[src/rtl/if_id_queue.sv]
// FWFT fetch->decode instruction queue: (pc, instr, adel) entries, one-cycle
// redirect flush, registered f_ready so the hazard stall never reaches fetch combinationally.

module if_id_queue_slot #(
  parameter int W = 65
) (
  input  logic         clk,
  input  logic         we,
  input  logic [W-1:0] d,
  output logic [W-1:0] q
);
  // Payload only; validity lives in the queue's count, so no reset is needed here.
  always_ff @(posedge clk) begin
    if (we) q <= d;
  end
endmodule

module if_id_queue #(
  parameter int DEPTH = 2
) (
  input  logic                       clk,
  input  logic                       reset,
  input  logic                       flush,
  input  logic                       f_valid,
  output logic                       f_ready,
  input  logic [31:0]                f_pc,
  input  logic [31:0]                f_instr,
  output logic                       d_valid,
  input  logic                       d_ready,
  output logic [31:0]                d_pc,
  output logic [31:0]                d_pc_plus4,
  output logic [31:0]                d_instr,
  output logic                       d_adel,
  output logic [$clog2(DEPTH):0]     occupancy
);
  localparam int AW = $clog2(DEPTH);
  localparam int CW = AW + 1;

  typedef struct packed {
    logic [31:0] pc;
    logic [31:0] instr;
    logic        adel;
  } entry_t;

  localparam int EW = $bits(entry_t);

  logic [AW-1:0]             head, tail;
  logic [CW-1:0]             count;
  logic [DEPTH-1:0][EW-1:0]  slot_q;
  logic [DEPTH-1:0]          slot_we;
  entry_t                    wr_entry, head_entry;
  logic                      push, pop;

  assign f_ready = (count != CW'(DEPTH));
  assign d_valid = (count != '0);

  // A flush cycle discards any handshake, so neither pointer nor storage moves.
  assign push = f_valid & f_ready & ~flush;
  assign pop  = d_valid & d_ready & ~flush;

  assign wr_entry.pc    = f_pc;
  assign wr_entry.instr = f_instr;
  assign wr_entry.adel  = |f_pc[1:0];

  for (genvar i = 0; i < DEPTH; i++) begin : g_slot
    assign slot_we[i] = push && (tail == AW'(i));
    if_id_queue_slot #(.W(EW)) u_slot (
      .clk (clk),
      .we  (slot_we[i]),
      .d   (wr_entry),
      .q   (slot_q[i])
    );
  end

  assign head_entry = entry_t'(slot_q[head]);

  always_ff @(posedge clk) begin
    if (reset || flush) begin
      head  <= '0;
      tail  <= '0;
      count <= '0;
    end else begin
      if (push) tail <= tail + 1'b1;
      if (pop)  head <= head + 1'b1;
      case ({push, pop})
        2'b10:   count <= count + 1'b1;
        2'b01:   count <= count - 1'b1;
        default: count <= count;
      endcase
    end
  end

  // Empty queue presents zeros; instr 0 is a NOP to decode.
  assign d_pc       = d_valid ? head_entry.pc : '0;
  assign d_pc_plus4 = d_valid ? head_entry.pc + 32'd4 : '0;
  assign d_instr    = d_valid ? head_entry.instr : '0;
  assign d_adel     = d_valid & head_entry.adel;
  assign occupancy  = count;

endmodule

[config.mk]
export PLATFORM = ihp-sg13g2
export DESIGN_NAME = if_id_queue
export DESIGN_NICKNAME = d
export VERILOG_FILES = /design/src/rtl/if_id_queue.sv
export SDC_FILE = /design/constraint.sdc
export NUM_CORES = 1
export LEC_CHECK = 0
export ABC_AREA = 1
export BUFFER_PORTS_ARGS = -buffer_cell sg13g2_buf_2
export CAP_MARGIN = 20
export CORE_MARGIN = 25
export CORE_UTILIZATION = 55
export CTS_CLUSTER_DIAMETER = 100
export CTS_CLUSTER_SIZE = 8
export DETAILED_ROUTE_END_ITERATION = 10
export PLACE_DENSITY = 0.78
export SETUP_SLACK_MARGIN = 0.4
export SLEW_MARGIN = 0
export SYNTH_ARGS = -nofsm -noshare
export SYNTH_HDL_FRONTEND = slang
export SYNTH_HIERARCHICAL = 1
export SYNTH_SLANG_ARGS = --single-unit
[constraint.sdc]
create_clock -name clk -period 3 [get_ports clk]
set_input_delay 0.15 -clock clk [delete_from_list [all_inputs] [get_ports clk]]
set_output_delay 0.15 -clock clk [all_outputs]
set_load 0.01 [all_outputs]
# Word-level counts from Yosys, hierarchy flattened
# Index checks and enable logic that the tools add are counted.
# op_classes
bitwise_logic	7
add_sub_neg	5
n_reduce_logical	6
eq_ne	3
n_mux	6
order_cmp	1
# ops
cell	n
2-to-1 mux 65 bit	2
2-to-1 mux 32 bit	3
adder 32 x 3 -> 32 bit (second input constant)	1
AND 1 bit	5
one-hot mux 2 bit (2 select lines)	1
nonzero test 2 bit	2
adder 1 bit (second input constant)	2
adder 2 x 1 -> 2 bit (second input constant)	1
== test 2 x 1 -> 1 bit (second input constant)	1
== test 2 bit (second input constant)	1
logical AND 1 bit	2
less-than comparator 1 x 2 -> 1 bit (second input constant)	1
!= test 2 bit (second input constant)	1
NOT 1 bit	2
OR reduction 2 bit	1
subtractor 2 x 1 -> 2 bit (second input constant)	1
logical OR 1 bit	1
# totals
out_inout_bits	101
reg_bits	134
word_cells	33
inputBits	69

# Longest topological paths before layout
# Gate-level depths: netlist of run 1.
# depth
ltp_word	5
mapped_depth	18
depth_no_buf	17

# Cells and area by module
# Netlist of run 1, hierarchy kept.
# modules_own_cells
mod	cells_per_inst	area_each_um2	seq_area_each_um2	instances
if_id_queue_slot	276	5230.9	3184.3	2
if_id_queue	389	3311.3	196.0	1

# Least setup slack after synthesis of run 1
# OpenSTA, ideal clock, no wires.
# synth_path
path_kind	register -> output
from	register head
to	output d_pc_plus4[28]
stages_incl_launch_ff	18
required_time_ps	2850
setup_slack_ps	681
path_buffers	1
arrival_ps	2169
path_cell_list	dfrbpq_1 -> buf_16 -> nand2_1 -> nand2_2 -> nand2_2 -> nor3_2 -> nand4_1 -> nor3_2 -> nand4_1 -> nor3_2 -> nand4_1 -> nor3_2 -> nand3_1 -> nor2_2 -> nand2_2 -> nor2_2 -> nor2_1 -> nor2_1
# synth_via
elab_chain_len	4
# synth_lines
element	line_no	source
from (decl)	47	logic [AW-1:0] head, tail;
from (signal assigned)	84	if (pop) head <= head + 1'b1;
2-to-1 mux 65 bit (not written as such) (2 in series)	75	assign head_entry = entry_t'(slot_q[head]);
adder 32 x 3 -> 32 bit	95	assign d_pc_plus4 = d_valid ? head_entry.pc + 32'd4 : '0;
2-to-1 mux 32 bit	95	
to (decl)	31	output logic [31:0] d_pc_plus4,
# Every way passes these cells. The select of a mux whose other input is x is not followed.

# Worst setup path after layout of run 1
# Ends and elaborated chain as after synthesis.

==> results of run 1 <==
-- how the worst max path moves through the flow --
| stage | slack [ns] | end | depth (start not counted) | from |
|---|---|---|---|---|
| 2_1_floorplan | 0.68 | d_pc_plus4[28] | 17 | head |
| 3_3_place_gp | 0.26 | d_pc_plus4[31] | 18 | head |
| 3_5_place_dp | 0.16 | d_pc_plus4[31] | 18 | head |
| 4_1_cts | 0.23 | d_pc_plus4[31] | 19 | head |
| 5_1_grt | -0.19 | d_pc_plus4[28] | 19 | head |
| 6_report | -0.05 | d_pc_plus4[28] | 19 | head |
-- cell usage after synthesis, types with 10 or more instances --
cell        n
nand2b_1   11
and2_1     10
a21oi_1    58
buf_16     13
dfrbpq_1  134
buf_8      12
buf_1      23
nor2_1     52
inv_1      77
nand2_1   332
nand2_2   104
nor3_1     15
nor2b_1    12
o21ai_1    59
-- power breakdown --
| group | switching [uW] | internal, uW |
|---|---|---|
| clock network | 667 | 1580 |
| logic | 305 | 278 |
| registers | 131 | 2820 |
-- cell families after synthesis --
logic type	Yosys count	share of synthesized area, %
simple gates	553	33.09
flops	134	47.66
buf+inv	133	11.25
compound gates	117	7.706
other cells	3	0.1581
mux	1	0.1317
-- routing by layer --
layer / global-route usage, % / vias up / part of all wire (%)
Metal1: - / 3880 / -
Metal2: 25.68 / 3343 / 54
Metal3: 14.83 / 282 / 41
Metal4: 0.2980 / 0 / 5.2
Metal5: 0 / - / 0
-- through the flow --
step | worst slack [ns] | std cells | setup TNS [ns]
global route | -0.1895 | 1445 | -1.207
detailed placement | 0.1588 | 1264 | 0
CTS | 0.2327 | 1436 | 0
global placement | 0.2601 | 1264 | 0
finish | -0.04501 | 1445 | -0.04501
floorplan | 0.6806 | 1072 | 0
-- cell type report --
cell class              count  area [um2]
fillers                  1044        5405
repair buffers            371        3696
clock buffers              49        1504
tie cells                 134       972.5
multi-input cells         671        5761
clock inverters             6       32.66
inverters                  80       462.7
flip-flops and latches    134        6566
-- state kept, by name (all words and copies together) (netlist names) --
register / cells
g_slot.u_slot/q: 130
tail: 1
head: 1
occupancy: 2
-- cells in the final DEF (no fill, tap or decap), types with 2 or more instances in the layout --
cell type	instances
inv_1	81
nor2_2	4
o21ai_1	59
nand2_2	110
nand3_1	3
nor3_2	11
buf_16	16
inv_2	2
and2_2	2
a21oi_1	52
buf_8	37
nor2b_1	10
nor2_1	50
tiehi	134
a21oi_2	6
buf_1	117
dlygate4sd3_1	66
nand2b_1	11
nand2_1	326
buf_2	183
inv_4	2
dfrbpq_1	133
nor2b_2	3
nand4_1	4
and2_1	8
nor3_1	8
-- worst min-delay path, cell delays in order --
cell,delay [ns]
buf_2,0.06
nand2_1,0.09
a21oi_1,0.09
-- timing repair --
action,4_1_cts,5_1_grt
setup buffers,51,9
hold endpoints to repair,129,0
hold buffers,66,0
setup endpoints to repair,13,17
pin swaps,12,16
resized for setup,16,31
==> flow_summary.toml, run 1 <==
[worst_setup_path]
cp.required_ns = 2.85
max_stage_delay_ns = 0.26
worstSetupPathType = "flip-flop to primary output"
r2r_slack_ns = 0.89
startpoint_type = "flip-flop"
cp.arrival_ns = 2.90
path_cells = "nand2_2, nand2_2, nand2_2, buf_1, nor3_2, nand4_1, nor3_2, nand4_1, nor3_2, nand4_1, buf_2, nor3_2, nand3_1, nor2_2, nand2_2, buf_1, o21ai_1, nor2_1, buf_2"
path_buf_inv = 4
slowest_stage = "dfrbpq_2"
cp_max_fo = 6
r2r-start = "occupancy[0]"
r2r-end = "occupancy[0]"
crit_family = "simple AND/OR/NAND/NOR gates"
endpoint_kind = "primary output"
reg2reg_depth = 9

[detailed_routing]
drc = 0
metal4WireLength_um = 1690
viasPerCell = 5.194
metal2Wirelength_um = 17530
wire_per_inst_um = 22.67
first_iter_violations = 421
vias = 7505
wirelength_um = 32750
drtPass1Iterations = 4
dr_wl_metal3_um = 13530
final_antenna_net_count = 0

[clock_tree]
cts_tree = "done"
root_buffer = "buf_8"
clk_latency_ns = 0.38
cts_made_buffers = 49
clk_pin_slew_ns = 0.02
cts_buffer_depth = 3
ctsHtreeMaxLevel = 5
clock-sinks = 134

[hold_path]
hold_class = "primary input to flip-flop"
whs_endpoint = "head"
min_path_cells = 3
worstHoldStart = "d_ready"

[sta]
fanout_violations = 1
worst_slack_ns = -0.04501
finalClockSkew_ns = 0.01423
rsz0062_at_grt = "yes"
worst_slew_pin_slew_ns = 0.3807
slew_headroom_pct = 84.82
hold_slack_ns = 0.05230
fin_crit_ns = 3.045
fin_crit_sh_pct = 101.5
timing.fmax_ghz = 0.3284
final-hold-violation-count = 0
drv_slew = 0
setup_viol = 1

[grt]
antenna_found_initial = 0
grt_max_degree = 17
grt_pass1_vias = 7442
grt_first_pass_wirelength_um = 49140
grt.overflow.total = 0
groute.usage.overall_pct = 9.896

[yosys]
yosys_warnings = 5
synth.distinct_cells = 28
synth_top_area_share_pct = 47.66
yosysSeqAreaShare_pct = 47.66
synth_cells = 941
syn-cell-area_mm2 = 0.01377
synth_top_flop_cell = "dfrbpq_1"
yosysTopAreaCell = "dfrbpq_1"
synth_area_leaders = "dfrbpq_1 48%, nand2_1 17%, nand2_2 8.2%, buf_16 4.3%, o21ai_1 3.9%"
ys_ff_latch = 134
syn_avg_cell_area_um2 = 14.64

[pwr]
power_per_cell_area_mw_per_mm2 = 304.7
finalPower_uw = 5787
vdd_drop_max_uv = 13770
leakagePower_uw = 0.4937

[run_status]
run_status = "finished with violations"
violations = "fanout limit, setup timing"

[placement]
portBuffers = 169
dp_hpwl_um = 23470
placed_area_mm2 = 0.01572
place_congestion = 0.5288

[floorplanning]
core-area_mm2 = 0.02440
taps = 0
rows = 41
initial_core_util_pct = 56.45
die_area_mm2 = 0.04337
io_pins = 170
die_x_um = 208.2
die_y_um = 208.2

[flow_run]
maxCapViolCount = 0

[finish]
fin_util_pct = 77.85
syn_to_final_growth_pct = 37.91
drive_gt1_share_pct = 26.23
final_nets = 1510
diodes = 0
stdcell_area_mm2 = 0.01900
Power figures use the tool's default switching activity.
==> run 2, diff against run 1 <==
--- a/config.mk
+++ b/config.mk
@@ -13,7 +13,9 @@
 export CTS_CLUSTER_DIAMETER = 100
 export CTS_CLUSTER_SIZE = 8
 export DETAILED_ROUTE_END_ITERATION = 10
+export GPL_ROUTABILITY_DRIVEN = 0
 export PLACE_DENSITY = 0.78
+export REMOVE_ABC_BUFFERS = 1
 export SETUP_SLACK_MARGIN = 0.4
 export SLEW_MARGIN = 0
 export SYNTH_ARGS = -nofsm -noshare
==> run 2 against run 1 <==
Compared with the run above:
- the flow finishes with violations (fanout limit)
- critical path depth grew 1
- final area shrank 1.9%
- clock skew shrank 0.0093 ns
- via count shrank 6.4%
- clock-buffer cell count is the same
- flip-flop and latch count is the same
- sequential share of layout area grew 0.69 points
- power shrank 0.94%
- register-to-register slack gained 0.12 ns
- wire length shrank 3.9%
- critical endpoint is now d_pc_plus4[31]
- largest cell class unchanged
- largest power group unchanged
==> flow_summary.toml, run 2 (same netlist as run 1, synthesis figures left out) <==
[worst_setup_path]
r2r-end = "g_slot[1].u_slot/q[32]"
critPathLaunch = "head"
reg2reg_depth = 12
r2r-start = "occupancy[0]"
cp_max_fo = 5
worstSetupPathType = "flip-flop to primary output"
r2r_slack_ns = 1.01
endpoint_kind = "primary output"
cp.required_ns = 2.85
startpoint_type = "flip-flop"
cp.arrival_ns = 2.62

[sta]
fanout_violations = 1
final-hold-violation-count = 0
setup_viol = 0
worst_slew_pin_slew_ns = 0.3890
finalClockSkew_ns = 0.004905
fin_crit_ns = 2.769
slew_headroom_pct = 84.48
worst_slack_ns = 0.2311
drv_slew = 0
fin_crit_sh_pct = 92.30
rsz0062_at_grt = "yes"
timing.fmax_ghz = 0.3612

[placement]
portBuffers = 169
dp_slack_ns = 0.1132
dp_hpwl_um = 23350
numPlacedInstances = 1263
placed_area_mm2 = 0.01571

[detailed_routing]
final_antenna_net_count = 0
drc = 0
viasPerCell = 4.984
drtPass1Iterations = 5
vias = 7023
first_iter_violations = 271
wire_per_inst_um = 22.34
wirelength_um = 31480

[floorplanning]
die_y_um = 208.2
die_x_um = 208.2
taps = 0
rows = 41
io_pins = 170
initial_core_util_pct = 56.45
die_area_mm2 = 0.04337
core-area_mm2 = 0.02440

[hold_path]
whs_endpoint = "occupancy[1]"
min_path_cells = 4
worstHoldStart = "flush"
hold_class = "primary input to flip-flop"

[pwr]
leakagePower_uw = 0.5038
power_per_cell_area_mw_per_mm2 = 307.8
vdd_drop_max_uv = 5475
finalPower_uw = 5733

[flow_run]
maxCapViolCount = 0

[run_status]
run_status = "finished with violations"
violations = "fanout limit"

[grt]
grt_first_pass_wirelength_um = 47970
grt_pass1_vias = 7250
antenna_found_initial = 0
grt_max_degree = 17
grt.overflow.total = 0
groute.usage.overall_pct = 9.617

[clock_tree]
clock-sinks = 134
root_buffer = "buf_8"
clk_latency_ns = 0.36
clk_pin_slew_ns = 0.03
cts_tree = "done"
ctsHtreeMaxLevel = 5
cts_made_buffers = 49
cts_buffer_depth = 3

[finish]
final_cell_mix = "328 x nand2_1, 175 x buf_2, 134 x tiehi"
top_register = "g_slot.u_slot/q"
final_common_cell = "nand2_1"
fin_cells = 1409
diodes = 0
final_nets = 1474
syn_to_final_growth_pct = 35.23
largest_reg_flops = 130
nFillCells = 1086
drive_gt1_share_pct = 25.27
stdcell_area_mm2 = 0.01862
-- run 2: changes by cell type in the layout (fill, tap and decap cells not counted), sizes merged --
cell,before,now
buf,354,318
-- run 2: layer usage --
layer | up-vias | track usage, % | wire length (um)
Metal1 | 3796 | - | -
Metal2 | 3081 | 24.16 | 17220
Metal3 | 146 | 15.22 | 13520
Metal4 | 0 | 0.06165 | 735
Metal5 | - | 0 | 0
-- run 2: stage by stage --
stage	setup TNS [ns]	util, %	hold slack (ns)
2_1_floorplan	-1.323	-	0.2100
3_3_place_gp	0	64.39	0.2724
3_5_place_dp	0	64.39	0.2777
4_1_cts	0	75.86	0.01873
5_1_grt	0	76.33	0.02702
6_report	0	76.33	0.04267
-- run 2: timing repair --
item                                   in CTS  in global routing
hold buffers                               66                  0
cloned                                      0                  0
gates resized for setup                    14                 12
pin swaps                                  15                 12
setup buffers                              18                  7
endpoints found under the hold margin     127                  0
setup endpoints to repair                  16                 13
-- run 2: area by class of cell --
type | instances | area, um2 | area share, %
Clock inverter | 6 | 32.66 | 0.1754
Tie cell | 134 | 972.5 | 5.222
Sequential cell | 134 | 6566 | 35.26
Timing Repair Buffer | 335 | 3380 | 18.15
Multi-Input combinational cell | 671 | 5704 | 30.63
Inverter | 80 | 464.5 | 2.494
Clock buffer | 49 | 1504 | 8.076
-- run 2: worst max-delay path by stage --
stage	endpoint	slack [ns]	cells after the start
floorplan	d_pc_plus4[28]	-0.24	16
global placement	d_pc_plus4[30]	0.25	18
detailed placement	d_pc_plus4[30]	0.11	19
CTS	d_pc_plus4[31]	0.16	20
global route	d_pc_plus4[31]	0.07	20
finish	d_pc_plus4[31]	0.23	20
-- run 2: where the power goes --
part	switching, uW	total (uW)	internal, uW
clock network	651	2230	1580
logic	289	551	262
registers	127	2950	2820
-- run 2: worst max-delay path, cell delays in order (launching register included) --
cell      delay, ns
dfrbpq_2       0.23
buf_8          0.10
nand2_2        0.05
nand2_2        0.05
nand2_2        0.05
nor3_2         0.12
nand4_1        0.10
buf_2          0.11
nor3_2         0.09
nand4_1        0.17
nor3_2         0.14
nand4_1        0.11
buf_2          0.11
nor3_2         0.08
nand3_1        0.17
buf_1          0.12
nor3_2         0.12
nand3_1        0.10
nand2_1        0.05
nand2_1        0.05
buf_2          0.09
==> run 3, diff against run 2 <==
--- a/config.mk
+++ b/config.mk
@@ -13,7 +13,6 @@
 export CTS_CLUSTER_DIAMETER = 100
 export CTS_CLUSTER_SIZE = 8
 export DETAILED_ROUTE_END_ITERATION = 10
-export GPL_ROUTABILITY_DRIVEN = 0
 export PLACE_DENSITY = 0.78
 export REMOVE_ABC_BUFFERS = 1
 export SETUP_SLACK_MARGIN = 0.4
==> constraint.sdc (replaced) <==
create_clock -name clk -period 3 [get_ports clk]
set_input_delay 0 -clock clk [delete_from_list [all_inputs] [get_ports clk]]
set_output_delay 0 -clock clk [all_outputs]
set_load 0.01 [all_outputs]
==> run 3 against run 2 <==
Compared with the run above:
- the run still ends with fanout limit unresolved
- flip-flop and latch count is the same
- critical path depth grew 10
- wire length rose by 3.9%
- fmax fell by 5.1%
- cell count up 2.8%
- combinational power is 2% higher
- global-route usage up 0.33 points
- utilization increased by 1.6 points
- setup slack worse by 0.15 ns
- worst hold slack improved by 0.0075 ns
- sequential share of layout area shrank 0.72 points
- die area unchanged
- largest power group unchanged
==> flow_summary.toml, run 3 (same netlist as run 1, synthesis figures left out) <==
[finish]
final_nets = 1513
final_cell_mix = "326 x nand2_1, 181 x buf_2, 134 x tiehi"
stdcell_area_mm2 = 0.01901
fin_util_pct = 77.93
diodes = 0
top_register = "g_slot.u_slot/q"
largest_reg_flops = 130
nFillCells = 1051
final_common_cell = "nand2_1"
syn_to_final_growth_pct = 38.06
drive_gt1_share_pct = 25.69

[pwr]
leakagePower_uw = 0.4914
p_sw_uw = 1083
power_frac_seq_pct = 51.2
p_int_uw = 4674
combPwrFrac_pct = 9.8
netSwitchingFraction_pct = 18.81
power_per_cell_area_mw_per_mm2 = 302.8
vdd_drop_max_uv = 15660
clkPwrFrac_pct = 39.0
finalPower_uw = 5757

[worst_setup_path]
crit_family = "buffers and inverters"
path_common_cell = "buf_1"
cp.required_ns = 3.00
cp_max_fo = 5
r2r_slack_ns = 0.92
worstSetupPathType = "flip-flop to primary output"
path_buf_inv = 23
max_stage_delay_ns = 0.23
slowest_stage = "dfrbpq_2"
endpoint_kind = "primary output"
cp.arrival_ns = 2.92
startpoint_type = "flip-flop"

[detailed_routing]
drtPass1Iterations = 4
metal2Wirelength_um = 17730
final_antenna_net_count = 0
viasPerCell = 5.082
drc = 0
metal4WireLength_um = 1146
dr_wl_metal3_um = 13780
first_iter_violations = 380
wire_per_inst_um = 22.58
wirelength_um = 32690
vias = 7359

[clock_tree]
cts_buffer_depth = 3
ctsHtreeMaxLevel = 5
clk_pin_slew_ns = 0.02
clock-sinks = 134
clk_latency_ns = 0.37
root_buffer = "buf_8"
cts_tree = "done"
cts_made_buffers = 49

[floorplanning]
initial_core_util_pct = 56.45
taps = 0
core-area_mm2 = 0.02440
rows = 41
io_pins = 170
die_area_mm2 = 0.04337
die_x_um = 208.2
die_y_um = 208.2

[sta]
setup_viol = 0
finalClockSkew_ns = 0.004540
fin_crit_ns = 2.918
drv_slew = 0
fin_crit_sh_pct = 97.27
timing.fmax_ghz = 0.3427
fanout_violations = 1
slew_headroom_pct = 83.58
rsz0062_at_grt = "yes"
final-hold-violation-count = 0
worst_slew_pin_slew_ns = 0.4118
hold_slack_ns = 0.05018

[grt]
grt_first_pass_wirelength_um = 49680
grt_pass1_vias = 7434
grt.overflow.total = 0
groute.usage.overall_pct = 9.952
grt_max_degree = 17
antenna_found_initial = 0

[run_status]
run_status = "finished with violations"
violations = "fanout limit"

[placement]
place_congestion = 0.5131
portBuffers = 169
placed_area_mm2 = 0.01568
dp_hpwl_um = 23150

[flow_run]
maxCapViolCount = 0

[hold_path]
hold_class = "primary input to flip-flop"
run 3: changes by cell type in the layout (fill, tap and decap cells not counted), sizes merged:
cell and change:
buf +36, dlygate4sd3 +3
run 3: final timing paths:
path | startpoint | to | depth (start not counted)
max | head | d_pc_plus4[7] | 30
min | f_valid | occupancy[1] | 5
max reg2reg | occupancy[0] | g_slot[0].u_slot/q[13] | 12
min reg2reg | g_slot[1].u_slot/q[20] | g_slot[1].u_slot/q[20] | 2
run 3: timing repair:
action	in CTS	in global routing
resized for setup	14	29
setup buffers	50	16
endpoints found under the hold margin	134	0
setup endpoints to repair	13	18
pin swaps	12	13
hold buffers	69	0
run 3: final cells by class:
type	instances	area (um2)	share of cell area [%]
flip-flops and latches	134	6566	34.53
clock buffers	49	1504	7.910
repair buffers	374	3750	19.72
inverters	80	464.5	2.443
clock inverters	6	32.66	0.1718
multi-input cells	671	5724	30.10
tie cells	134	972.5	5.115
run 3: worst min-delay path, cell delays in order:
cell and delay, ns:
buf_2 0.06, nand2_1 0.07, nand4_1 0.07, o21ai_1 0.08, a21oi_1 0.08
run 3: through the flow:
step / instances / TNS [ns] / worst slack [ns]
after floorplan: 1019 / -0.3596 / -0.08526
after global placement: 1258 / 0 / 0.3302
after detailed placement: 1258 / 0 / 0.1700
after CTS: 1432 / 0 / 0.3843
after global routing: 1448 / -0.1130 / -0.07637
final: 1448 / 0 / 0.08184
run 3: power groups by stage:
stage | sequential [uW] | combinational (uW) | clock [uW]
floorplan | 2930 | 329 | 0
global placement | 2950 | 461 | 0
detailed placement | 2960 | 476 | 0
CTS | 2950 | 546 | 2260
global route | 2970 | 634 | 2350
finish | 2950 | 564 | 2250
run 3: routing by layer:
metal	GRT usage [%]	vias up	share of wire [%]
Metal1	-	3877	-
Metal2	25.52	3293	54
Metal3	15.20	187	42
Metal4	0.2363	2	3.5
Metal5	0	-	0.11
